The PDK used here is ASAP7 with modified .lib files: the timing, capacitance and power values were changed, while the .lef, .gds and wire RC files are unchanged. All results below are for the modified .lib, and differ from what the original PDK gives.

==> config.mk <==
export PLATFORM = asap7
export DESIGN_NAME = i2s_receiver
export DESIGN_NICKNAME = d
export VERILOG_FILES = /design/src/rtl/i2s_receiver_pkg.sv /design/src/rtl/i2s_rx_sync.sv /design/src/rtl/i2s_receiver.sv
export SDC_FILE = /design/constraint.sdc
export NUM_CORES = 1
export LEC_CHECK = 0
export BUFFER_PORTS_ARGS = -buffer_cell BUFx2_ASAP7_75t_R
export CAP_MARGIN = 30
export CORE_ASPECT_RATIO = 1.1
export CORE_MARGIN = 1
export CORE_UTILIZATION = 45
export CORNER = TC
export CTS_CLUSTER_SIZE = 28
export DETAILED_ROUTE_END_ITERATION = 12
export GPL_ROUTABILITY_DRIVEN = 0
export GPL_TIMING_DRIVEN = 0
export HOLD_SLACK_MARGIN = 15.0
export PLACE_DENSITY = 0.69
export SLEW_MARGIN = 20
export SYNTH_ARGS = -nofsm -noshare
export SYNTH_HDL_FRONTEND = slang
export SYNTH_SLANG_ARGS = --single-unit
export TC_NLDM_LIB_FILES = /design/modified/asap7sc7p5t_AO_RVT_TT_nldm_211120.lib /design/modified/asap7sc7p5t_INVBUF_RVT_TT_nldm_220122.lib /design/modified/asap7sc7p5t_OA_RVT_TT_nldm_211120.lib /design/modified/asap7sc7p5t_SIMPLE_RVT_TT_nldm_211120.lib /design/modified/asap7sc7p5t_SEQ_RVT_TT_nldm_220123.lib
==> constraint.sdc <==
# times in ps, capacitances in fF
create_clock -name clk -period 420 [get_ports clk]
set_input_delay 21 -clock clk [delete_from_list [all_inputs] [get_ports clk]]
set_output_delay 21 -clock clk [all_outputs]
set_load 1 [all_outputs]
==> src/rtl/i2s_receiver_pkg.sv <==
// Shared audio definitions: sample/frame widths common to the audio input and
// output paths and the FIFO, plus the I2S receiver state encoding.
package i2s_receiver_pkg;

  localparam int unsigned AUDIO_SAMPLE_BITS = 24;
  localparam int unsigned AUDIO_FRAME_BITS  = 2 * AUDIO_SAMPLE_BITS;

  typedef enum logic [1:0] {
    RX_SYNC  = 2'd0,
    RX_LEFT  = 2'd1,
    RX_RIGHT = 2'd2
  } rx_state_e;

endpackage

==> src/rtl/i2s_rx_sync.sv <==
// Brings the three asynchronous I2S pins into the clk domain.
// Ports:
//   clk, rst      system clock, async active-low reset
//   sclk_i        external bit clock
//   lrclk_i       external word select
//   sdata_i       external serial data
//   sample_evt_o  one-cycle pulse per sclk rising edge, SYNC_STAGES+1 clk after the pin
//   lrclk_s_o     lrclk captured at the sample event
//   sdata_s_o     sdata captured at the sample event
module i2s_rx_sync #(
  parameter int unsigned SYNC_STAGES = 2
) (
  input  logic clk,
  input  logic rst,
  input  logic sclk_i,
  input  logic lrclk_i,
  input  logic sdata_i,
  output logic sample_evt_o,
  output logic lrclk_s_o,
  output logic sdata_s_o
);

  logic [SYNC_STAGES-1:0] sclk_q;
  logic [SYNC_STAGES-1:0] lrclk_q;
  logic [SYNC_STAGES-1:0] sdata_q;
  logic                   sclk_prev_q;
  logic                   evt_q;
  logic                   lrclk_s_q;
  logic                   sdata_s_q;
  logic                   rise_c;

  // Rising edge seen at the synchronizer output.
  assign rise_c = sclk_q[SYNC_STAGES-1] & ~sclk_prev_q;

  // Synchronizer chains; lrclk/sdata latched on the same edge that fires the
  // event so all three carry identical delay.
  always_ff @(posedge clk or negedge rst) begin
    if (!rst) begin
      sclk_q      <= '0;
      lrclk_q     <= '0;
      sdata_q     <= '0;
      sclk_prev_q <= 1'b0;
      evt_q       <= 1'b0;
      lrclk_s_q   <= 1'b0;
      sdata_s_q   <= 1'b0;
    end else begin
      sclk_q      <= {sclk_q[SYNC_STAGES-2:0], sclk_i};
      lrclk_q     <= {lrclk_q[SYNC_STAGES-2:0], lrclk_i};
      sdata_q     <= {sdata_q[SYNC_STAGES-2:0], sdata_i};
      sclk_prev_q <= sclk_q[SYNC_STAGES-1];
      evt_q       <= rise_c;
      if (rise_c) begin
        lrclk_s_q <= lrclk_q[SYNC_STAGES-1];
        sdata_s_q <= sdata_q[SYNC_STAGES-1];
      end
    end
  end

  assign sample_evt_o = evt_q;
  assign lrclk_s_o    = lrclk_s_q;
  assign sdata_s_o    = sdata_s_q;

endmodule

==> src/rtl/i2s_receiver.sv <==
// I2S slave receiver: deserializes left/right samples and emits one
// {left, right} word per stereo frame on a valid/ready interface.
// Ports:
//   clk, rst          system clock, async active-low reset
//   enable            receiver enable; low returns to SYNC and clears datapath
//   clear_overflow    pulse clearing overflow and short_slot
//   i2s_sclk/lrclk/sdata  asynchronous I2S pins
//   out_data          {left, right}
//   out_valid/ready   frame handshake
//   overflow          sticky: completed frame dropped
//   short_slot        sticky: slot ended with fewer than SAMPLE_BITS bits
module i2s_receiver
  import i2s_receiver_pkg::*;
#(
  parameter int unsigned SAMPLE_BITS = AUDIO_SAMPLE_BITS,
  parameter int unsigned SYNC_STAGES = 2
) (
  input  logic                     clk,
  input  logic                     rst,
  input  logic                     enable,
  input  logic                     clear_overflow,
  input  logic                     i2s_sclk,
  input  logic                     i2s_lrclk,
  input  logic                     i2s_sdata,
  output logic [2*SAMPLE_BITS-1:0] out_data,
  output logic                     out_valid,
  input  logic                     out_ready,
  output logic                     overflow,
  output logic                     short_slot
);

  localparam int unsigned CNT_W = $clog2(SAMPLE_BITS + 1);
  localparam int unsigned IDX_W = $clog2(SAMPLE_BITS);

  logic                     sample_evt;
  logic                     lrclk_s;
  logic                     sdata_s;

  rx_state_e                state_q;
  logic                     lr_prev_q;
  logic [CNT_W-1:0]         bit_cnt_q;
  logic [SAMPLE_BITS-1:0]   left_q;
  logic [SAMPLE_BITS-1:0]   right_q;
  logic [2*SAMPLE_BITS-1:0] out_data_q;
  logic                     out_valid_q;
  logic                     overflow_q;
  logic                     short_slot_q;

  logic                     transition_c;
  logic                     cnt_full_c;
  logic [IDX_W-1:0]         bit_idx_c;

  i2s_rx_sync #(
    .SYNC_STAGES (SYNC_STAGES)
  ) u_sync (
    .clk          (clk),
    .rst          (rst),
    .sclk_i       (i2s_sclk),
    .lrclk_i      (i2s_lrclk),
    .sdata_i      (i2s_sdata),
    .sample_evt_o (sample_evt),
    .lrclk_s_o    (lrclk_s),
    .sdata_s_o    (sdata_s)
  );

  // Slot boundary detection and MSB-first bit position.
  always_comb begin
    transition_c = (lrclk_s != lr_prev_q);
    cnt_full_c   = (bit_cnt_q >= CNT_W'(SAMPLE_BITS));
    bit_idx_c    = IDX_W'(SAMPLE_BITS - 1) - IDX_W'(bit_cnt_q);
  end

  // Receiver FSM with capture datapath, output handshake and sticky flags.
  // Later assignments win, so flag sets override a coincident clear.
  always_ff @(posedge clk or negedge rst) begin
    if (!rst) begin
      state_q      <= RX_SYNC;
      lr_prev_q    <= 1'b0;
      bit_cnt_q    <= '0;
      left_q       <= '0;
      right_q      <= '0;
      out_data_q   <= '0;
      out_valid_q  <= 1'b0;
      overflow_q   <= 1'b0;
      short_slot_q <= 1'b0;
    end else begin
      if (out_valid_q && out_ready) out_valid_q <= 1'b0;
      if (clear_overflow) begin
        overflow_q   <= 1'b0;
        short_slot_q <= 1'b0;
      end
      // Track lrclk even while disabled so re-enable sees no stale edge.
      if (sample_evt) lr_prev_q <= lrclk_s;

      if (!enable) begin
        state_q     <= RX_SYNC;
        bit_cnt_q   <= '0;
        left_q      <= '0;
        right_q     <= '0;
        out_valid_q <= 1'b0;
      end else if (sample_evt) begin
        case (state_q)
          RX_SYNC: begin
            if (transition_c && !lrclk_s) begin
              state_q   <= RX_LEFT;
              left_q    <= '0;
              bit_cnt_q <= '0;
            end
          end
          RX_LEFT: begin
            if (transition_c) begin
              if (!cnt_full_c) short_slot_q <= 1'b1;
              state_q   <= RX_RIGHT;
              right_q   <= '0;
              bit_cnt_q <= '0;
            end else if (!cnt_full_c) begin
              left_q[bit_idx_c] <= sdata_s;
              bit_cnt_q         <= bit_cnt_q + CNT_W'(1);
            end
          end
          RX_RIGHT: begin
            if (transition_c) begin
              if (!cnt_full_c) short_slot_q <= 1'b1;
              state_q   <= RX_LEFT;
              left_q    <= '0;
              bit_cnt_q <= '0;
              // Accept if the output slot is empty or draining this cycle.
              if (!out_valid_q || out_ready) begin
                out_data_q  <= {left_q, right_q};
                out_valid_q <= 1'b1;
              end else begin
                overflow_q <= 1'b1;
              end
            end else if (!cnt_full_c) begin
              right_q[bit_idx_c] <= sdata_s;
              bit_cnt_q          <= bit_cnt_q + CNT_W'(1);
            end
          end
          default: state_q <= RX_SYNC;
        endcase
      end
    end
  end

  assign out_data   = out_data_q;
  assign out_valid  = out_valid_q;
  assign overflow   = overflow_q;
  assign short_slot = short_slot_q;

endmodule
==> asap7_excerpts/config.mk <==
# From asap7/config.mk (excerpt)
# A value set with ?= is a default, which the design's own settings replace.
export DONT_USE_CELLS          = *x1p*_ASAP7* *xp*_ASAP7*
export DONT_USE_CELLS          += SDF* ICG*
export MIN_ROUTING_LAYER       ?= M2
export MIN_CLK_ROUTING_LAYER   ?= M4
export MAX_ROUTING_LAYER       ?= M7
==> asap7_excerpts/tech.lef <==
# From asap7/lef/asap7_tech_1x_201209.lef (excerpt)
LAYER M1
  TYPE ROUTING ;
  DIRECTION VERTICAL ;
  PITCH 0.036 ;
  WIDTH 0.018 ;
END M1
LAYER M2
  TYPE ROUTING ;
  DIRECTION HORIZONTAL ;
  WIDTH 0.018 ;
  PITCH 0.045 0.036 ;
END M2
LAYER M3
  TYPE ROUTING ;
  DIRECTION VERTICAL ;
  PITCH 0.036 ;
  WIDTH 0.018 ;
END M3
LAYER M4
  TYPE ROUTING ;
  DIRECTION HORIZONTAL ;
  PITCH 0.048 ;
  WIDTH 0.024 ;
END M4
LAYER M5
  TYPE ROUTING ;
  DIRECTION VERTICAL ;
  PITCH 0.048 ;
  WIDTH 0.024 ;
END M5
LAYER M6
  TYPE ROUTING ;
  DIRECTION HORIZONTAL ;
  PITCH 0.064 ;
  WIDTH 0.032 ;
END M6
LAYER M7
  TYPE ROUTING ;
  DIRECTION VERTICAL ;
  PITCH 0.064 ;
  WIDTH 0.032 ;
  TYPE ROUTING ;
  DIRECTION VERTICAL ;
END M7
# From asap7/lef/asap7sc7p5t_28_R_1x_220121a.lef (excerpt)
SITE asap7sc7p5t
  CLASS CORE ;
  SIZE 0.054 BY 0.270 ;
END asap7sc7p5t
==> asap7_excerpts/setRC.tcl <==
# From asap7/setRC.tcl (excerpt)
# Resistance in kohm and capacitance in fF, per um of wire. Final timing uses extracted values instead.
set_layer_rc -layer M2 -resistance 4.62311E-02 -capacitance 1.84542E-01
set_layer_rc -layer M3 -resistance 3.63251E-02 -capacitance 1.53955E-01
set_layer_rc -layer M4 -resistance 2.03083E-02 -capacitance 1.89434E-01
set_layer_rc -layer M5 -resistance 1.93005E-02 -capacitance 1.71593E-01
set_layer_rc -layer M6 -resistance 1.18619E-02 -capacitance 1.76146E-01
set_layer_rc -layer M7 -resistance 1.25311E-02 -capacitance 1.47030E-01
set_wire_rc -signal -resistance 3.23151E-02 -capacitance 1.73323E-01
set_wire_rc -clock -resistance 5.13971E-02 -capacitance 1.44549E-01
==> asap7_excerpts/modified/cells.lib <==
/* Modified .lib (not the original ASAP7 values) */
/* An excerpt, not the whole library; the values are the modified ones that the flow read. Cells:
   for some kinds of gate, the type with the most total area after synthesis of run 1. It also
   covers part of the worst setup path after layout of run 1. Some of that path's arcs have their
   delay table, with only the index points near the path's slews and loads. Further tables are
   examples, with their first few index points only. Units and nominal conditions, the same in each
   file, are given once. Everything else is left out. */
/* /design/modified/asap7sc7p5t_AO_RVT_TT_nldm_211120.lib (modified) */
library (asap7sc7p5t_AO_RVT_TT_nldm_211120) {
  delay_model : table_lookup;
  capacitive_load_unit (1,ff);
  leakage_power_unit : "1pW";
  time_unit : "1ps";
  voltage_unit : "1V";
  nom_voltage : 0.7;
  lu_table_template (delay_template_7x7_x1) {
    variable_1 : input_net_transition;
    variable_2 : total_output_net_capacitance;
  }
  cell (AO221x1_ASAP7_75t_R) {
    area : 0.1458;
    leakage_power () {
      value : 98.6595;
    }
    pin (Y) {
      direction : output;
      function : "(A1 * A2) + (B1 * B2) + (C)";
      timing () {
        related_pin : "A1";
        timing_sense : positive_unate;
        timing_type : combinational;
        cell_rise (delay_template_7x7_x1) {
          index_1 ("5, 10");
          index_2 ("0.72, 1.44, 2.88");
          values ( \
            "25.5533, 29.3509, 35.8622", \
            "26.9912, 30.7854, 37.2962" \
          );
        }
      }
    }
    pin (A1) {
      direction : input;
      capacitance : 0.410562;
    }
    pin (A2) {
      direction : input;
      capacitance : 0.380717;
    }
    pin (B1) {
      direction : input;
      capacitance : 0.450517;
    }
    pin (B2) {
      direction : input;
      capacitance : 0.42191;
    }
    pin (C) {
      direction : input;
      capacitance : 0.419042;
    }
  }
}
/* /design/modified/asap7sc7p5t_INVBUF_RVT_TT_nldm_220122.lib (modified) */
library (asap7sc7p5t_INVBUF_RVT_TT_nldm_211120) {
  lu_table_template (delay_template_7x7_x1) {
    variable_1 : input_net_transition;
    variable_2 : total_output_net_capacitance;
  }
  cell (BUFx2_ASAP7_75t_R) {
    area : 0.0729;
    leakage_power () {
      value : 140.519;
    }
    pin (Y) {
      direction : output;
      function : "A";
    }
    pin (A) {
      direction : input;
      capacitance : 0.619764;
    }
  }
  cell (BUFx6f_ASAP7_75t_R) {
    area : 0.1458;
    pin (Y) {
      direction : output;
      function : "A";
      timing () {
        related_pin : "A";
        timing_sense : positive_unate;
        timing_type : combinational;
        cell_rise (delay_template_7x7_x1) {
          index_1 ("10, 20, 40, 80");
          index_2 ("5.76, 11.52, 23.04");
          values ( \
            "26.371, 32.333, 43.4582", \
            "30.9851, 36.9223, 48.0376", \
            "38.067, 44.0695, 55.2404", \
            "47.7457, 53.8527, 65.038" \
          );
        }
      }
    }
    pin (A) {
      direction : input;
      capacitance : 1.39533;
    }
  }
  cell (INVx1_ASAP7_75t_R) {
    area : 0.04374;
    leakage_power () {
      value : 76.7382;
    }
    pin (Y) {
      direction : output;
      function : "!A";
      timing () {
        related_pin : "A";
        timing_sense : negative_unate;
        timing_type : combinational;
        cell_rise (delay_template_7x7_x1) {
          index_1 ("20, 40, 80");
          index_2 ("1.44, 2.88");
          values ( \
            "18.6277, 25.8208", \
            "25.2523, 34.448", \
            "34.3104, 47.2637" \
          );
        }
      }
    }
    pin (A) {
      direction : input;
      capacitance : 0.551736;
    }
  }
}
/* /design/modified/asap7sc7p5t_OA_RVT_TT_nldm_211120.lib (modified) */
library (asap7sc7p5t_OA_RVT_TT_nldm_211120) {
  lu_table_template (delay_template_7x7_x1) {
    variable_1 : input_net_transition;
    variable_2 : total_output_net_capacitance;
  }
  power_lut_template (power_template_7x7_x1) {
    variable_1 : input_transition_time;
    variable_2 : total_output_net_capacitance;
  }
  cell (OA21x2_ASAP7_75t_R) {
    area : 0.10206;
    leakage_power () {
      value : 224.056;
    }
    pin (Y) {
      direction : output;
      function : "(A1 * B) + (A2 * B)";
      timing () {
        related_pin : "A2";
        timing_sense : positive_unate;
        timing_type : combinational;
        cell_rise (delay_template_7x7_x1) {
          index_1 ("20, 40");
          index_2 ("1.44, 2.88");
          values ( \
            "34.3617, 39.4408", \
            "41.7273, 46.8761" \
          );
        }
      }
      internal_power () {
        related_pin : "B";
        when : "(!A1 * A2)";
        rise_power (power_template_7x7_x1) {
          index_1 ("5, 10, 20");
          index_2 ("1.44, 2.88");
          values ( \
            "0.16305, 0.17093", \
            "0.159574, 0.167216", \
            "0.155646, 0.159184" \
          );
        }
      }
    }
    pin (A1) {
      direction : input;
      capacitance : 0.427107;
    }
    pin (A2) {
      direction : input;
      capacitance : 0.450366;
    }
    pin (B) {
      direction : input;
      capacitance : 0.440944;
    }
  }
}
/* /design/modified/asap7sc7p5t_SIMPLE_RVT_TT_nldm_211120.lib (modified) */
library (asap7sc7p5t_SIMPLE_RVT_TT_nldm_211120) {
  lu_table_template (delay_template_7x7_x1) {
    variable_1 : input_net_transition;
    variable_2 : total_output_net_capacitance;
  }
  power_lut_template (power_template_7x7_x1) {
    variable_1 : input_transition_time;
    variable_2 : total_output_net_capacitance;
  }
  cell (AND2x2_ASAP7_75t_R) {
    area : 0.08748;
    leakage_power () {
      value : 152.782;
    }
    pin (Y) {
      direction : output;
      function : "(A * B)";
    }
    pin (A) {
      direction : input;
      capacitance : 0.391494;
    }
    pin (B) {
      direction : input;
      capacitance : 0.426321;
    }
  }
  cell (AND5x1_ASAP7_75t_R) {
    area : 0.11664;
    pin (Y) {
      direction : output;
      function : "(A * B * C * D * E)";
      timing () {
        related_pin : "D";
        timing_sense : positive_unate;
        timing_type : combinational;
        cell_rise (delay_template_7x7_x1) {
          index_1 ("20, 40, 80, 160");
          index_2 ("5.76, 11.52");
          values ( \
            "58.6297, 80.523", \
            "61.4916, 83.3822", \
            "66.1118, 88.1354", \
            "72.9863, 95.1297" \
          );
        }
      }
    }
    pin (A) {
      direction : input;
      capacitance : 0.417518;
    }
    pin (B) {
      direction : input;
      capacitance : 0.378806;
    }
    pin (C) {
      direction : input;
      capacitance : 0.378055;
    }
    pin (D) {
      direction : input;
      capacitance : 0.37922;
    }
    pin (E) {
      direction : input;
      capacitance : 0.409069;
    }
  }
  cell (NAND2x1_ASAP7_75t_R) {
    area : 0.08748;
    leakage_power () {
      value : 135.941;
    }
    pin (Y) {
      direction : output;
      function : "(!A) + (!B)";
      timing () {
        related_pin : "A";
        timing_sense : negative_unate;
        timing_type : combinational;
        cell_rise (delay_template_7x7_x1) {
          index_1 ("5, 10");
          index_2 ("0.72, 1.44");
          values ( \
            "12.7638, 16.4098", \
            "14.8738, 18.6394" \
          );
        }
      }
      internal_power () {
        related_pin : "B";
        rise_power (power_template_7x7_x1) {
          index_1 ("5, 10, 20");
          index_2 ("0.72, 1.44, 2.88");
          values ( \
            "0.137665, 0.143142, 0.147577", \
            "0.13225, 0.13654, 0.141503", \
            "0.126892, 0.130156, 0.135102" \
          );
        }
      }
    }
    pin (A) {
      direction : input;
      capacitance : 0.871361;
    }
    pin (B) {
      direction : input;
      capacitance : 0.871491;
    }
  }
  cell (NOR2x1_ASAP7_75t_R) {
    area : 0.08748;
    leakage_power () {
      value : 96.8341;
    }
    pin (Y) {
      direction : output;
      function : "(!A * !B)";
      timing () {
        related_pin : "A";
        timing_sense : negative_unate;
        timing_type : combinational;
        cell_rise (delay_template_7x7_x1) {
          index_1 ("5, 10, 20");
          index_2 ("0.72, 1.44, 2.88");
          values ( \
            "9.97086, 12.985, 18.923", \
            "11.5862, 14.6242, 20.593", \
            "14.151, 17.5314, 23.5323" \
          );
        }
      }
    }
    pin (A) {
      direction : input;
      capacitance : 1.11151;
    }
    pin (B) {
      direction : input;
      capacitance : 1.12907;
    }
  }
  cell (OR3x1_ASAP7_75t_R) {
    area : 0.08748;
    leakage_power () {
      value : 89.8957;
    }
    pin (Y) {
      direction : output;
      function : "(A) + (B) + (C)";
      timing () {
        related_pin : "A";
        timing_sense : positive_unate;
        timing_type : combinational;
        cell_rise (delay_template_7x7_x1) {
          index_1 ("5, 10, 20");
          index_2 ("0.72, 1.44, 2.88");
          values ( \
            "11.7081, 14.4012, 19.519", \
            "13.1828, 15.8707, 20.9966", \
            "15.7128, 18.4072, 23.5388" \
          );
        }
      }
    }
    pin (A) {
      direction : input;
      capacitance : 0.697981;
    }
    pin (B) {
      direction : input;
      capacitance : 0.652613;
    }
    pin (C) {
      direction : input;
      capacitance : 0.652951;
    }
  }
  cell (TIEHIx1_ASAP7_75t_R) {
    area : 0.04374;
    leakage_power () {
      value : 1.04343;
    }
    pin (H) {
      direction : output;
      function : "1";
    }
  }
  cell (XNOR2x2_ASAP7_75t_R) {
    area : 0.16038;
    leakage_power () {
      value : 186.864;
    }
    pin (Y) {
      direction : output;
      function : "(A * B) + (!A * !B)";
      timing () {
        related_pin : "A";
        timing_sense : positive_unate;
        timing_type : combinational;
        when : "B";
        cell_rise (delay_template_7x7_x1) {
          index_1 ("5, 10");
          index_2 ("1.44, 2.88");
          values ( \
            "26.366, 30.8157", \
            "27.7562, 32.2053" \
          );
        }
      }
    }
    pin (A) {
      direction : input;
      capacitance : 1.11855;
    }
    pin (B) {
      direction : input;
      capacitance : 1.0814;
    }
  }
}
/* /design/modified/asap7sc7p5t_SEQ_RVT_TT_nldm_220123.lib (modified) */
library (asap7sc7p5t_SEQ_RVT_TT_nldm_220123) {
  lu_table_template (delay_template_7x7) {
    variable_1 : input_net_transition;
    variable_2 : total_output_net_capacitance;
  }
  power_lut_template (passive_power_template_7x1) {
    variable_1 : input_transition_time;
  }
  cell (DFFASRHQNx1_ASAP7_75t_R) {
    area : 0.37908;
    leakage_power () {
      value : 216.416;
    }
    pin (QN) {
      direction : output;
      function : "IQN";
      timing () {
        related_pin : "CLK";
        timing_sense : non_unate;
        timing_type : rising_edge;
        cell_fall (delay_template_7x7) {
          index_1 ("20, 40");
          index_2 ("5.76, 11.52");
          values ( \
            "104.6, 130.978", \
            "111.519, 137.916" \
          );
        }
      }
    }
    pin (CLK) {
      direction : input;
      capacitance : 0.453641;
      internal_power () {
        when : "(!D * !RESETN * !SETN * !QN)";
        rise_power (passive_power_template_7x1) {
          index_1 ("5, 10");
          values ( \
            "0.18691, 0.184876" \
          );
        }
      }
    }
    pin (D) {
      direction : input;
      capacitance : 0.550445;
    }
    pin (RESETN) {
      direction : input;
      capacitance : 0.724994;
    }
    pin (SETN) {
      direction : input;
      capacitance : 1.05786;
    }
    ff (IQN,IQNN) {
      clear : "!SETN";
      clocked_on : "CLK";
      next_state : "!D";
      preset : "!RESETN";
    }
  }
}
The following results are with the modified .lib, not the original.
### After elaboration in Yosys (flattened, before gate mapping)

Index checks and enable logic that the tools add are counted.

| storage, ports and cells | value |
|---|---|
| register bits after elaboration | 117 |
| output and inout port bits | 51 |
| word-level logic and storage cells | 97 |

| operators by class | value |
|---|---|
| $add $sub $neg | 2 |
| order comparisons | 3 |
| eq/ne operators | 15 |
| multiplexer cells | 46 |
| bitwise operators | 2 |
| reduce and logical (&&, ||, !) cells | 13 |

Operator list:

| cell | count |
|---|---|
| 2-to-1 mux 24 bit | 10 |
| one-hot mux 24 bit (3 select lines) | 1 |
| bitwise mux 24 bit | 2 |
| one-hot mux 24 bit (2 select lines) | 1 |
| 2-to-1 mux 5 bit | 5 |
| != test 3 bit (second input constant) | 7 |
| 2-to-1 mux 1 bit | 19 |
| 2-to-1 mux 2 bit | 5 |
| one-hot mux 5 bit (2 select lines) | 1 |
| AND reduction 5 bit | 2 |
| AND reduction 4 bit | 2 |
| < comparator 5 x 6 -> 1 bit (second input constant) | 1 |
| one-hot mux 2 bit (3 select lines) | 1 |
| AND reduction 6 bit | 1 |
| adder 5 x 1 -> 5 bit (second input constant) | 1 |
| demux 1 bit (select 5 bit) | 1 |
| >= comparator 5 x 1 -> 1 bit (second input constant) | 1 |
| >= comparator 5 bit (second input constant) | 1 |
| subtractor 5 bit (first input constant) | 1 |
| != test 4 x 1 -> 1 bit (second input constant) | 1 |
| != test 4 bit (second input constant) | 1 |
| logical AND 1 bit | 3 |
| != test 3 x 1 -> 1 bit (second input constant) | 1 |
| != test 3 x 2 -> 1 bit (second input constant) | 1 |
| 10 further kinds | 11 |

### Depth between registers and ports, before layout

Gate-level depths: netlist of run 1.

| logic depth | value |
|---|---|
| depth in word-level cells | 11 |
| mapped depth | 9 |
| depth with buffers taken out | 5 |

### Cells and area by module

From an unflattened synthesis of run 1, not the netlist that was laid out.

| unflattened totals | value |
|---|---|
| cells, all modules | 542 |
| area total of the unflattened synthesis | 84.885 µm² |

Modules (own cells, without submodules):

| module | instances | cells each | area an instance (µm²) | sequential area each (µm²) |
|---|---|---|---|---|
| i2s_receiver | 1 | 518 | 80.088 | 40.562 |
| i2s_rx_sync | 1 | 24 | 4.797 | 3.791 |

### Worst setup path before layout of run 1

Ideal clock, no wire load.

| path | value |
|---|---|
| path type | reg2reg |
| start | reg u_sync.lrclk_s_q, in the netlist u_sync.lrclk_s_o |
| end | reg left_q[0] |
| setup time | 23.0 ps |
| arrival | 336.9 ps |
| required time | 397.0 ps |
| path slack | 60.1 ps |
| stages on the path, launching flop included | 9 |
| path buffers | 3 |
| cell sequence | DFFASRHQNx1 INVx1 OA211x2 AOI211x1 BUFx6f AOI21x1 BUFx6f AO221x1 BUFx3 |

| on the way | value |
|---|---|
| word-level cells in the longest chain between the ends | 4 |

Ends and longest elaborated chain:

| element | RTL line | RTL |
|---|---|---|
| start: declaration | i2s_rx_sync.sv:28 | `logic lrclk_s_q;` |
| start signal: assignment | i2s_rx_sync.sv:53 | `lrclk_s_q <= lrclk_q[SYNC_STAGES-1];` |
| != test 1 bit or zero test 1 bit (tied branches) | i2s_receiver.sv:68, i2s_receiver.sv:104 |  |
| logical AND 1 bit | i2s_receiver.sv:104 | `if (transition_c && !lrclk_s) begin` |
| != test 3 bit (no source line) | n/a |  |
| AND reduction 6 bit (no source line) (*) | n/a |  |
| end signal: indexed assignment | i2s_receiver.sv:117 | `left_q[bit_idx_c] <= sdata_s;` |
| end: declaration | i2s_receiver.sv:42 | `logic [SAMPLE_BITS-1:0] left_q;` |

Mark *: on every way between the ends. The rest lies on a longest branch, timed or not.
A chain may end at the register's enable or synchronous reset.

### Worst setup path after layout of run 1

| path | value |
|---|---|
| start | reg u_sync.evt_q, in the netlist u_sync.sample_evt_o |
| end | reg out_data_q[9], in the netlist out_data[9] |

| on the way | value |
|---|---|
| word-level cells in the longest chain between the ends | 1 |

Ends and longest elaborated chain:

| element | RTL line | RTL |
|---|---|---|
| start: declaration | i2s_rx_sync.sv:27 | `logic evt_q;` |
| start signal: assignment | i2s_rx_sync.sv:51 | `evt_q <= rise_c;` |
| AND reduction 5 bit (no source line) | n/a |  |
| end signal: assignment | i2s_receiver.sv:129 | `out_data_q <= {left_q, right_q};` |
| end: declaration | i2s_receiver.sv:44 | `logic [2*SAMPLE_BITS-1:0] out_data_q;` |

No other way between the ends.

### Cells and area after synthesis of run 1, for the excerpt's cell types

Instances and area:

| library cell | count | area (µm²) |
|---|---|---|
| DFFASRHQNx1 | 117 | 44.352 |
| OA21x2 | 55 | 5.613 |
| NAND2x1 | 53 | 4.636 |
| INVx1 | 104 | 4.549 |
| AO221x1 | 23 | 3.353 |
| BUFx2 | 39 | 2.843 |
| AND2x2 | 23 | 2.012 |
| BUFx6f | 10 | 1.458 |
| NOR2x1 | 13 | 1.137 |
| OR3x1 | 6 | 0.525 |
| AND5x1 | 3 | 0.350 |
| XNOR2x2 | 2 | 0.321 |
| TIEHIx1 | 1 | 0.044 |
| other types (21) | 149 | 16.402 |
| total | 598 | 87.597 |

### Slew, load and delay along the final worst setup path of run 1

With extracted wires. A load is pins plus wire; the timer also models wire resistance, so a delay can differ from the table's value at that load.

| start of the path | value |
|---|---|
| path type | reg2reg |
| clock arrival at the launching flip-flop | 129.4 ps |

Arcs:

| library cell | arc | transitions | input wire delay (ps) | slew at the input (ps) | output load (fF) | arc delay (ps) | arrival at the output (ps) |
|---|---|---|---|---|---|---|---|
| DFFASRHQNx1 | CLK to QN | rise to fall | 0.0 | 21.0 | 6.05 | 106.0 | 235.4 |
| INVx1 | A to Y | fall to rise | 0.6 | 72.9 | 2.74 | 43.7 | 279.8 |
| AND5x1 | D to Y | rise to rise | 0.2 | 51.3 | 1.98 | 48.3 | 328.3 |
| OA21x2 | B to Y | rise to rise | 0.3 | 25.5 | 1.41 | 36.0 | 364.5 |
| BUFx6f | A to Y | rise to rise | 0.1 | 17.3 | 9.43 | 32.3 | 396.9 |
| BUFx12f | A to Y | rise to rise | 3.3 | 28.9 | 13.35 | 35.3 | 435.4 |
| BUFx6f | A to Y | rise to rise | 2.7 | 24.2 | 6.16 | 32.4 | 470.4 |
| OA21x2 | A2 to Y | rise to rise | 1.8 | 20.4 | 0.87 | 32.5 | 504.7 |

| end of the path | value |
|---|---|
| arrival | 504.8 ps |
| required time | 524.7 ps |
| path slack | 19.9 ps |

The following results are with the modified .lib, not the original.
==> results of run 1 <==
==> cells by family after synthesis <==
kind of cell	count (synthesis)	synth area share
AO/OA/AOI/OAI	156	0.2074
XOR/XNOR	3	0.005659
buffers and inverters	183	0.1337
flip-flops	117	0.5063
other	1	0.0004993
AND/OR/NAND/NOR	138	0.1465
==> layout make-up <==
cell class / count / area [µm²] / area share
Buffer: 78 / 7.100 / 0.06552
Sequential cell: 117 / 44.35 / 0.4093
Tie cell: 117 / 5.118 / 0.04722
Tap cell: 106 / 3.091 / 0.02852
Clock buffer: 24 / 4.505 / 0.04157
Inverter: 105 / 4.607 / 0.04251
Multi-Input combinational cell: 297 / 31.49 / 0.2906
Clock inverter: 8 / 0.5249 / 0.004843
Timing Repair Buffer: 93 / 7.582 / 0.06996
==> per-stage QoR <==
stage	instances	power, W	setup WS (ps)
2_1_floorplan	714	0.0001992	60.10
3_3_place_gp	878	0.0002194	29.57
3_5_place_dp	880	0.0002229	29.71
4_1_cts	945	0.0005531	21.08
5_1_grt	945	0.0005703	3.816
6_report	945	0.0005498	19.87
==> layer usage <==
layer | track usage | up-vias
M7 | 0 | -
M6 | 0 | 0
M5 | 0.02284 | 0
M4 | 0.02799 | 55
M3 | 0.1816 | 319
M2 | 0.1836 | 3385
M1 | - | 2286
==> cell usage in the layout (no fill, tap or decap), types with 3 or more instances in the layout <==
cell type | Yosys | final
BUFx3 | 25 | 25
AND2x2 | 23 | 23
AOI21x1 | 27 | 27
AO32x1 | 21 | 21
BUFx8 | 0 | 4
AND3x1 | 23 | 23
BUFx10 | 0 | 16
BUFx4f | 3 | 3
DFFASRHQNx1 | 117 | 117
OA21x2 | 55 | 55
NAND2x1 | 53 | 53
TIEHIx1 | 1 | 117
INVx1 | 104 | 106
INVx3 | 0 | 6
BUFx6f | 10 | 14
AO22x1 | 7 | 7
NOR2x1 | 13 | 13
AND4x1 | 6 | 6
BUFx2 | 39 | 129
OA211x2 | 9 | 9
OR3x1 | 6 | 6
NOR3x1 | 7 | 7
AND5x1 | 3 | 3
AO21x1 | 9 | 9
AO221x1 | 23 | 23
==> path summary, 6_finish.rpt <==
| path | startpoint | endpoint | slack, ps | depth (start not counted) |
|---|---|---|---|---|
| setup / recovery | u_sync.sample_evt_o$_DFF_PN0_ | out_data[9]$_DFFE_PN0P_ | 20 | 7 |
| hold / removal | rst | out_data[28]$_DFFE_PN0P_ | 15 | 5 |
| setup reg to reg | u_sync.sample_evt_o$_DFF_PN0_ | out_data[9]$_DFFE_PN0P_ | 20 | 7 |
| hold reg to reg | u_sync.sclk_q[0]$_DFF_PN0_ | u_sync.sclk_q[1]$_DFF_PN0_ | 59 | 1 |
| max in group asynchronous | rst | out_data[16]$_DFFE_PN0P_ | 175 | 7 |
| min in group clk | i2s_lrclk | u_sync.lrclk_q[0]$_DFF_PN0_ | 20 | 6 |
==> power by group through the flow <==
stage	Combinational (W)	Sequential, W	Clock [W]
2_1_floorplan	0.0000471	0.000152	0
4_1_cts	0.0000745	0.000148	0.000330
3_3_place_gp	0.0000668	0.000153	0
6_report	0.0000746	0.000148	0.000327
3_5_place_dp	0.0000702	0.000153	0
5_1_grt	0.0000794	0.000149	0.000342
==> state kept, by name, indices dropped and copies added, names as in the netlist, 2 cells and up <==
| register | flops |
|---|---|
| right_q | 24 |
| u_sync.sclk_q | 2 |
| left_q | 24 |
| u_sync.sdata_q | 2 |
| state_q | 2 |
| out_data | 48 |
| u_sync.lrclk_q | 2 |
| bit_cnt_q | 5 |
==> tightest hold or removal path, cell delays in order <==
cell,delay [ps]
BUFx2,18
BUFx2,23
BUFx2,25
BUFx6f,22
BUFx2,92
==> impl_metrics.ini, run 1 <==
[critical_path]
path_cells = INVx1 -> AND5x1 -> OA21x2 -> BUFx6f -> BUFx12f -> BUFx6f -> OA21x2
cp.required_ps = 525
crit_fanout = 10
endpoint_kind = flip-flop
path_buf_inv = 4
slowest_delay_ps = 106
path_class = reg -> reg
cp_data_arrival_time_ps = 505
crit_path_start_kind = flip-flop
path_delay_family = buffers and inverters
critPathSlowestCell = DFFASRHQNx1

[final_layout]
drive_gt1_frac = 0.3528
num-nets-final = 834
syn_to_final_growth_pct = 23.72
post-route-util = 0.5724
num-fill-cells = 1025
num_antenna_cells = 0
postLayoutCellArea_um2 = 108.4

[synthesis]
synth_area_per_cell_um2 = 0.1465
yosys_most_used_dff = DFFASRHQNx1
yosysSeqAreaShare = 0.5063
syn-cell-area_um2 = 87.60
synth_top_cell_by_area = DFFASRHQNx1
synthArstFlopShare = 1.000
netlist_top_cells_area = DFFASRHQNx1 51%, OA21x2 6.4%, NAND2x1 5.3%, INVx1 5.2%, AO221x1 3.8%
yosys-top-cells-count = 117 x DFFASRHQNx1, 104 x INVx1, 55 x OA21x2
synth_cells = 598
synth_seq_cells = 117
post-synth-top-count-cell = DFFASRHQNx1
yosys_warnings = 1
ys_types = 34
synth_top_area_share = 0.5063

[power_and_ir_drop]
seq_power_share = 0.270
p_sw_frac = 0.3411
p_clk_frac = 0.595
combPwrFrac = 0.136
intPower_w = 0.0003622
p_leak_nw = 94.15
peakVddDrop_mv = 1.644
p_sw_w = 0.0001876
powerDensity_nw_per_um2 = 5074

[clocking]
clk_latency_ps = 131
holdBufCountCts = 33
clk_pin_slew_ps = 21
tritoncts = built
clock-sinks = 117
cts_made_buffers = 17
cts_root_buffer = BUFx4
cts_resized = 0
clk_path_buf_depth = 2
cts_max_level = 4
cts_setup_buffers = 0

[die]
rows = 53
die_y_um = 16.63
die_width_um = 15.30
dieArea_um2 = 254.5
start_util = 0.4627
io_pins = 59
coreArea_um2 = 189.3

[timing]
relSlewSlack = 0.3097
drv_slew = 0
finClkSkew_ps = 7.925
finalCriticalPeriod_ps = 400.1
setup_violations = 0
fmax_mhz = 2499
hold_violations = 0
worst_pin_slew_ps = 220.9
rsz0062_at_grt = false
whs_ps = 15.21
tns_ps = 0
finalCritPeriodShare = 0.9527

[grt]
grt_overflow = 0
grt_max_degree = 45
grtUsageTotal = 0.08515
grt_pass1_vias = 5735
grt_pass1_wl_um = 2774

[detailed_routing]
wl_m3_um = 911
m2_length_um = 618
top_layer = M5
routed_via_density = 6.397
first_pass_iters = 4
finalWirelength_um = 1717
drtIter0Drc = 110
drc = 0
route.m4.wl_um = 139
drtAntennaViolNets = 0
avgRoutedWirePerCell_um = 1.817
dr_total_vias = 6045

[status]
status = completed

[job]
cap_violations = 0

[place]
io_buffers = 58
dp_hpwl_um = 1267
placed_area_um2 = 100.9

[hold_path]
hold_path.class = in -> async
No activity file was read; power rests on OpenSTA's default activity.
==> inputs of run 2 (changes only) <==
PLACE_DENSITY = 0.71   (was 0.69)
clock period = 350 ps   (was 420 ps; I/O delays follow)
The following results are with the modified .lib, not the original.
==> impl_metrics.ini, run 2 (synthesis gave the netlist of run 1 again) <==
[die]
rows = 53
coreArea_um2 = 189.3
die_width_um = 15.30
io_pins = 59
start_util = 0.4627
dieArea_um2 = 254.5
die_y_um = 16.63

[timing]
worst_pin_slew_ps = 95.50
finalCriticalPeriod_ps = 390.0
fmax_mhz = 2564
relSlewSlack = 0.7016
finClkSkew_ps = 7.632
rsz0062_at_grt = true
drv_slew = 0
finalCritPeriodShare = 1.114
hold_violations = 0
setup_violations = 92
final.setup.worst_slack_ps = -40.01

[critical_path]
endpoint_kind = flip-flop
slowest_delay_ps = 102
cp_data_arrival_time_ps = 495
path_delay_family = buffers and inverters
critPathSlowestCell = DFFASRHQNx1
path_cells = XOR2x1 -> AND5x1 -> OA21x2 -> BUFx6f -> BUFx6f -> BUFx6f -> OA21x2
crit_fanout = 8
cpMostUsedCell = BUFx6f
path_buf_inv = 3
crit_path_start_kind = flip-flop
path_class = reg -> reg
cp.required_ps = 455

[grt]
grt_pass1_wl_um = 2825
grt_max_degree = 45
grt_overflow = 0
grt_pass1_vias = 5666
grtUsageTotal = 0.08741

[clocking]
clk_pin_slew_ps = 21
cts_max_level = 4
clk_path_buf_depth = 2
clk_latency_ps = 129
cts_made_buffers = 17
cts_root_buffer = BUFx4
tritoncts = built
clock-sinks = 117

[status]
status = finished with violations
violations = negative setup slack

[job]
cap_violations = 0

[detailed_routing]
drc = 0
finalWirelength_um = 1801
first_pass_iters = 4
routed_via_density = 6.537
drtIter0Drc = 160
avgRoutedWirePerCell_um = 1.934
dr_total_vias = 6086
drtAntennaViolNets = 0

[power_and_ir_drop]
p_leak_nw = 98.36
powerDensity_nw_per_um2 = 6163
peakVddDrop_mv = 2.608
p_total_w = 0.0006781

[final_layout]
layout.cells.most_common_list = 117 x DFFASRHQNx1, 117 x TIEHIx1, 106 x BUFx2, 105 x INVx1, 55 x OA21x2
layout.cells.non_filler = 931
drive_gt1_frac = 0.3527
syn_to_final_growth_pct = 25.60
largest_reg_flops = 48
num_antenna_cells = 0
num-nets-final = 823
num-fill-cells = 991

[place]
io_buffers = 58
place_inst = 880
dp_hpwl_um = 1279

[hold_path]
hold_path.class = in -> reg
-- run 2: tightest hold or removal path, cell delays in order --
cell	delay, ps
BUFx2	19
BUFx2	25
BUFx2	26
NOR2x1	11
BUFx2	26
AO21x1	19
BUFx2	25
-- run 2: per-layer routing --
layer / GRT usage / part of all wire / wire [µm]
M2: 0.1926 / 0.36 / 640
M6: 0 / 0 / 0
M5: 0.02252 / 0.026 / 46
M3: 0.1861 / 0.54 / 981
M7: 0 / 0 / 0
M4: 0.02595 / 0.074 / 133
-- run 2: metrics by stage --
stage | util | setup TNS (ps) | setup WS, ps | hold WS [ps] | area (µm²)
global placement | 0.5297 | -2678 | -45.29 | 27.35 | 100.3
finish | 0.5811 | -2412 | -40.01 | 20.28 | 110.0
global route | 0.5811 | -3346 | -49.89 | 17.04 | 110.0
CTS | 0.5813 | -2554 | -38.10 | 16.77 | 110.1
floorplan | - | -501.2 | -9.697 | -8.318 | 92.96
detailed placement | 0.5347 | -2893 | -43.90 | 27.42 | 101.2
-- run 2: final timing paths --
check	startpoint	end	slack, ps	cells past startpoint
worst max-delay path	u_sync.lrclk_s_o$_DFFE_PN0P_	out_data[47]$_DFFE_PN0P_	-40	7
worst min-delay path	out_ready	out_valid$_DFF_PN0_	20	7
worst min register to register	u_sync.lrclk_q[0]$_DFF_PN0_	u_sync.lrclk_q[1]$_DFF_PN0_	56	1
min in group asynchronous	rst	out_data[10]$_DFFE_PN0P_	22	7
max in group asynchronous	rst	out_data[40]$_DFFE_PN0P_	167	9
worst max register to register	u_sync.lrclk_s_o$_DFFE_PN0P_	out_data[47]$_DFFE_PN0P_	-40	7
-- run 2: cell type report --
| type | instances | area [µm²] | share of cell area |
|---|---|---|---|
| multi-input combinational | 297 | 31.71 | 0.2882 |
| buffer | 33 | 4.476 | 0.04068 |
| inverter | 105 | 4.636 | 0.04214 |
| clock inverter | 4 | 0.2041 | 0.001855 |
| tap | 106 | 3.091 | 0.02809 |
| timing repair buffer | 127 | 11.78 | 0.1071 |
| clock buffer | 25 | 4.651 | 0.04227 |
| tie | 117 | 5.118 | 0.04651 |
| sequential | 117 | 44.35 | 0.4031 |
-- run 2: what timing repair did --
item                       CTS  global route
hold buffers                35             2
setup buffers               13             4
cloned                       8             4
resized for setup           34            21
pin swaps                   12            25
hold endpoints to repair   153             1
setup endpoints to repair   98            98
-- run 2: report_power, final --
| part | switching (W) | total [W] | internal (W) |
|---|---|---|---|
| logic | 0.0000610 | 0.000113 | 0.0000519 |
| registers | 0.00000579 | 0.000178 | 0.000172 |
| clock network | 0.000157 | 0.000387 | 0.000231 |
| total | 0.000224 | 0.000678 | 0.000454 |
==> inputs of run 3 (changes only) <==
PLACE_DENSITY = 0.68   (was 0.71)
TNS_END_PERCENT = 5   (was not set)
The following results are with the modified .lib, not the original.
==> impl_metrics.ini, run 3 (synthesis gave the netlist of run 1 again) <==
[status]
status = finished with violations
violations = negative setup slack

[timing]
worst_pin_slew_ps = 232.1
whs_ps = 22.82
hold_violations = 0
fmax_mhz = 2559
finalCritPeriodShare = 1.117
setup_violations = 93
relSlewSlack = 0.2747
drv_slew = 0
finClkSkew_ps = 7.522
final.setup.worst_slack_ps = -40.78
rsz0062_at_grt = true
finalCriticalPeriod_ps = 390.8

[power_and_ir_drop]
powerDensity_nw_per_um2 = 5976
peakVddDrop_mv = 2.405
p_total_w = 0.0006561
p_leak_nw = 98.17

[die]
die_y_um = 16.63
rows = 53
dieArea_um2 = 254.5
coreArea_um2 = 189.3
start_util = 0.4627
io_pins = 59
die_width_um = 15.30

[hold_path]
hold_path.class = in -> reg
hp-start = clear_overflow
whs_path_depth = 7

[critical_path]
path_buf_inv = 3
r2r-start = u_sync.lrclk_s_o$_DFFE_PN0P_
path_delay_family = flip-flops
crit_path_start_kind = flip-flop
r2r-end = out_data[39]$_DFFE_PN0P_
r2r_setup_slack_ps = -41
slowest_delay_ps = 102
path_cells = XOR2x1 -> AND5x1 -> OA21x2 -> BUFx6f -> BUFx12f -> BUFx6f -> OA21x2
path_class = reg -> reg
endpoint_kind = flip-flop
cp-endpoint = out_data[39]$_DFFE_PN0P_
path_depth = 7
crit_fanout = 10
cp.required_ps = 455
startpoint = u_sync.lrclk_s_o$_DFFE_PN0P_
cp_data_arrival_time_ps = 496
critPathSlowestCell = DFFASRHQNx1
r2r_cells = 7

[grt]
grt_pass1_vias = 5754
grt_max_degree = 49
grtUsageTotal = 0.08564
grt_overflow = 0
grt_pass1_wl_um = 2784

[final_layout]
syn_to_final_growth_pct = 25.33
layout.cells.non_filler = 948
num_antenna_cells = 0
num-nets-final = 842
largest_reg_flops = 48
drive_gt1_frac = 0.3634
layout.cells.most_common_list = 117 x DFFASRHQNx1, 117 x TIEHIx1, 107 x BUFx2, 103 x INVx1, 55 x OA21x2
post-route-util = 0.5799
postLayoutCellArea_um2 = 109.8

[place]
placed_area_um2 = 100.9
place_inst = 880
io_buffers = 58
dp_hpwl_um = 1268

[detailed_routing]
drtAntennaViolNets = 0
first_pass_iters = 4
avgRoutedWirePerCell_um = 1.830
drtIter0Drc = 171
finalWirelength_um = 1735
dr_total_vias = 6052
routed_via_density = 6.384
drc = 0

[clocking]
clk_latency_ps = 129
clk_path_buf_depth = 2
cts_made_buffers = 17
tritoncts = built
cts_max_level = 4
clk_pin_slew_ps = 21
clock-sinks = 117
cts_root_buffer = BUFx4

[job]
cap_violations = 0
run 3: cell types whose count changed in the layout (fill, tap and decap cells not counted), sizes merged:
cell  delta
BUF     +18
INV      -1
run 3: what timing repair did:
| action | 4_1_cts | 5_1_grt |
|---|---|---|
| setup endpoints to repair | 101 | 102 |
| hold endpoints to repair | 112 | 0 |
| setup buffers | 4 | 1 |
| hold buffers | 36 | 0 |
| pin swaps | 12 | 11 |
| gates resized for setup | 31 | 12 |
| gates cloned | 2 | 0 |
run 3: area by class of cell:
class,instances,area [µm²]
Fill cell,1027,79.53
Sequential cell,117,44.35
Tie cell,117,5.118
Timing Repair Buffer,103,8.486
Buffer,76,7.844
Clock inverter,3,0.1895
Tap cell,106,3.091
Inverter,105,4.636
Clock buffer,24,4.476
Multi-Input combinational cell,297,31.59
run 3: how the worst min path moves through the flow:
| stage | to | slack, ps |
|---|---|---|
| 5_1_grt | out_valid$_DFF_PN0_ | 19 |
| 4_1_cts | out_valid$_DFF_PN0_ | 19 |
| 6_report | short_slot$_DFF_PN0_ | 23 |
| 2_1_floorplan | bit_cnt_q[0]$_DFFE_PN0P_ | -8 |
| 3_3_place_gp | u_sync.lrclk_q[0]$_DFF_PN0_ | 27 |
| 3_5_place_dp | out_data[31]$_DFFE_PN0P_ | 25 |
run 3: worst min-delay path, delay by kind of cell:
kind | cells | cell delay, ps
compound gates | 1 | 13
buf+inv | 6 | 140
run 3: metrics by stage:
stage	TNS [ps]	worst slack [ps]
CTS	-2582	-37.19
global route	-3991	-52.09
detailed placement	-3154	-43.59
floorplan	-495.4	-9.903
finish	-2961	-40.78
global placement	-2644	-40.96
run 3: per-layer routing:
| layer | vias up | global-route usage | part of all wire | routed length, µm |
|---|---|---|---|---|
| M6 | 0 | 0 | 0 | 0 |
| M7 | - | 0 | 0 | 0 |
| M4 | 52 | 0.02469 | 0.071 | 123 |
| M1 | 2297 | - | - | - |
| M2 | 3426 | 0.1875 | 0.37 | 645 |
| M3 | 277 | 0.1796 | 0.53 | 911 |
| M5 | 0 | 0.02728 | 0.032 | 55 |
run 3: power by group:
group | total, W | internal [W] | switching [W] | leakage [nW]
clock network | 0.000380 | 0.000223 | 0.000158 | 7.03
logic | 0.0000981 | 0.0000412 | 0.0000568 | 78.4
registers | 0.000178 | 0.000172 | 0.00000574 | 12.7
total | 0.000656 | 0.000436 | 0.000220 | 98.2
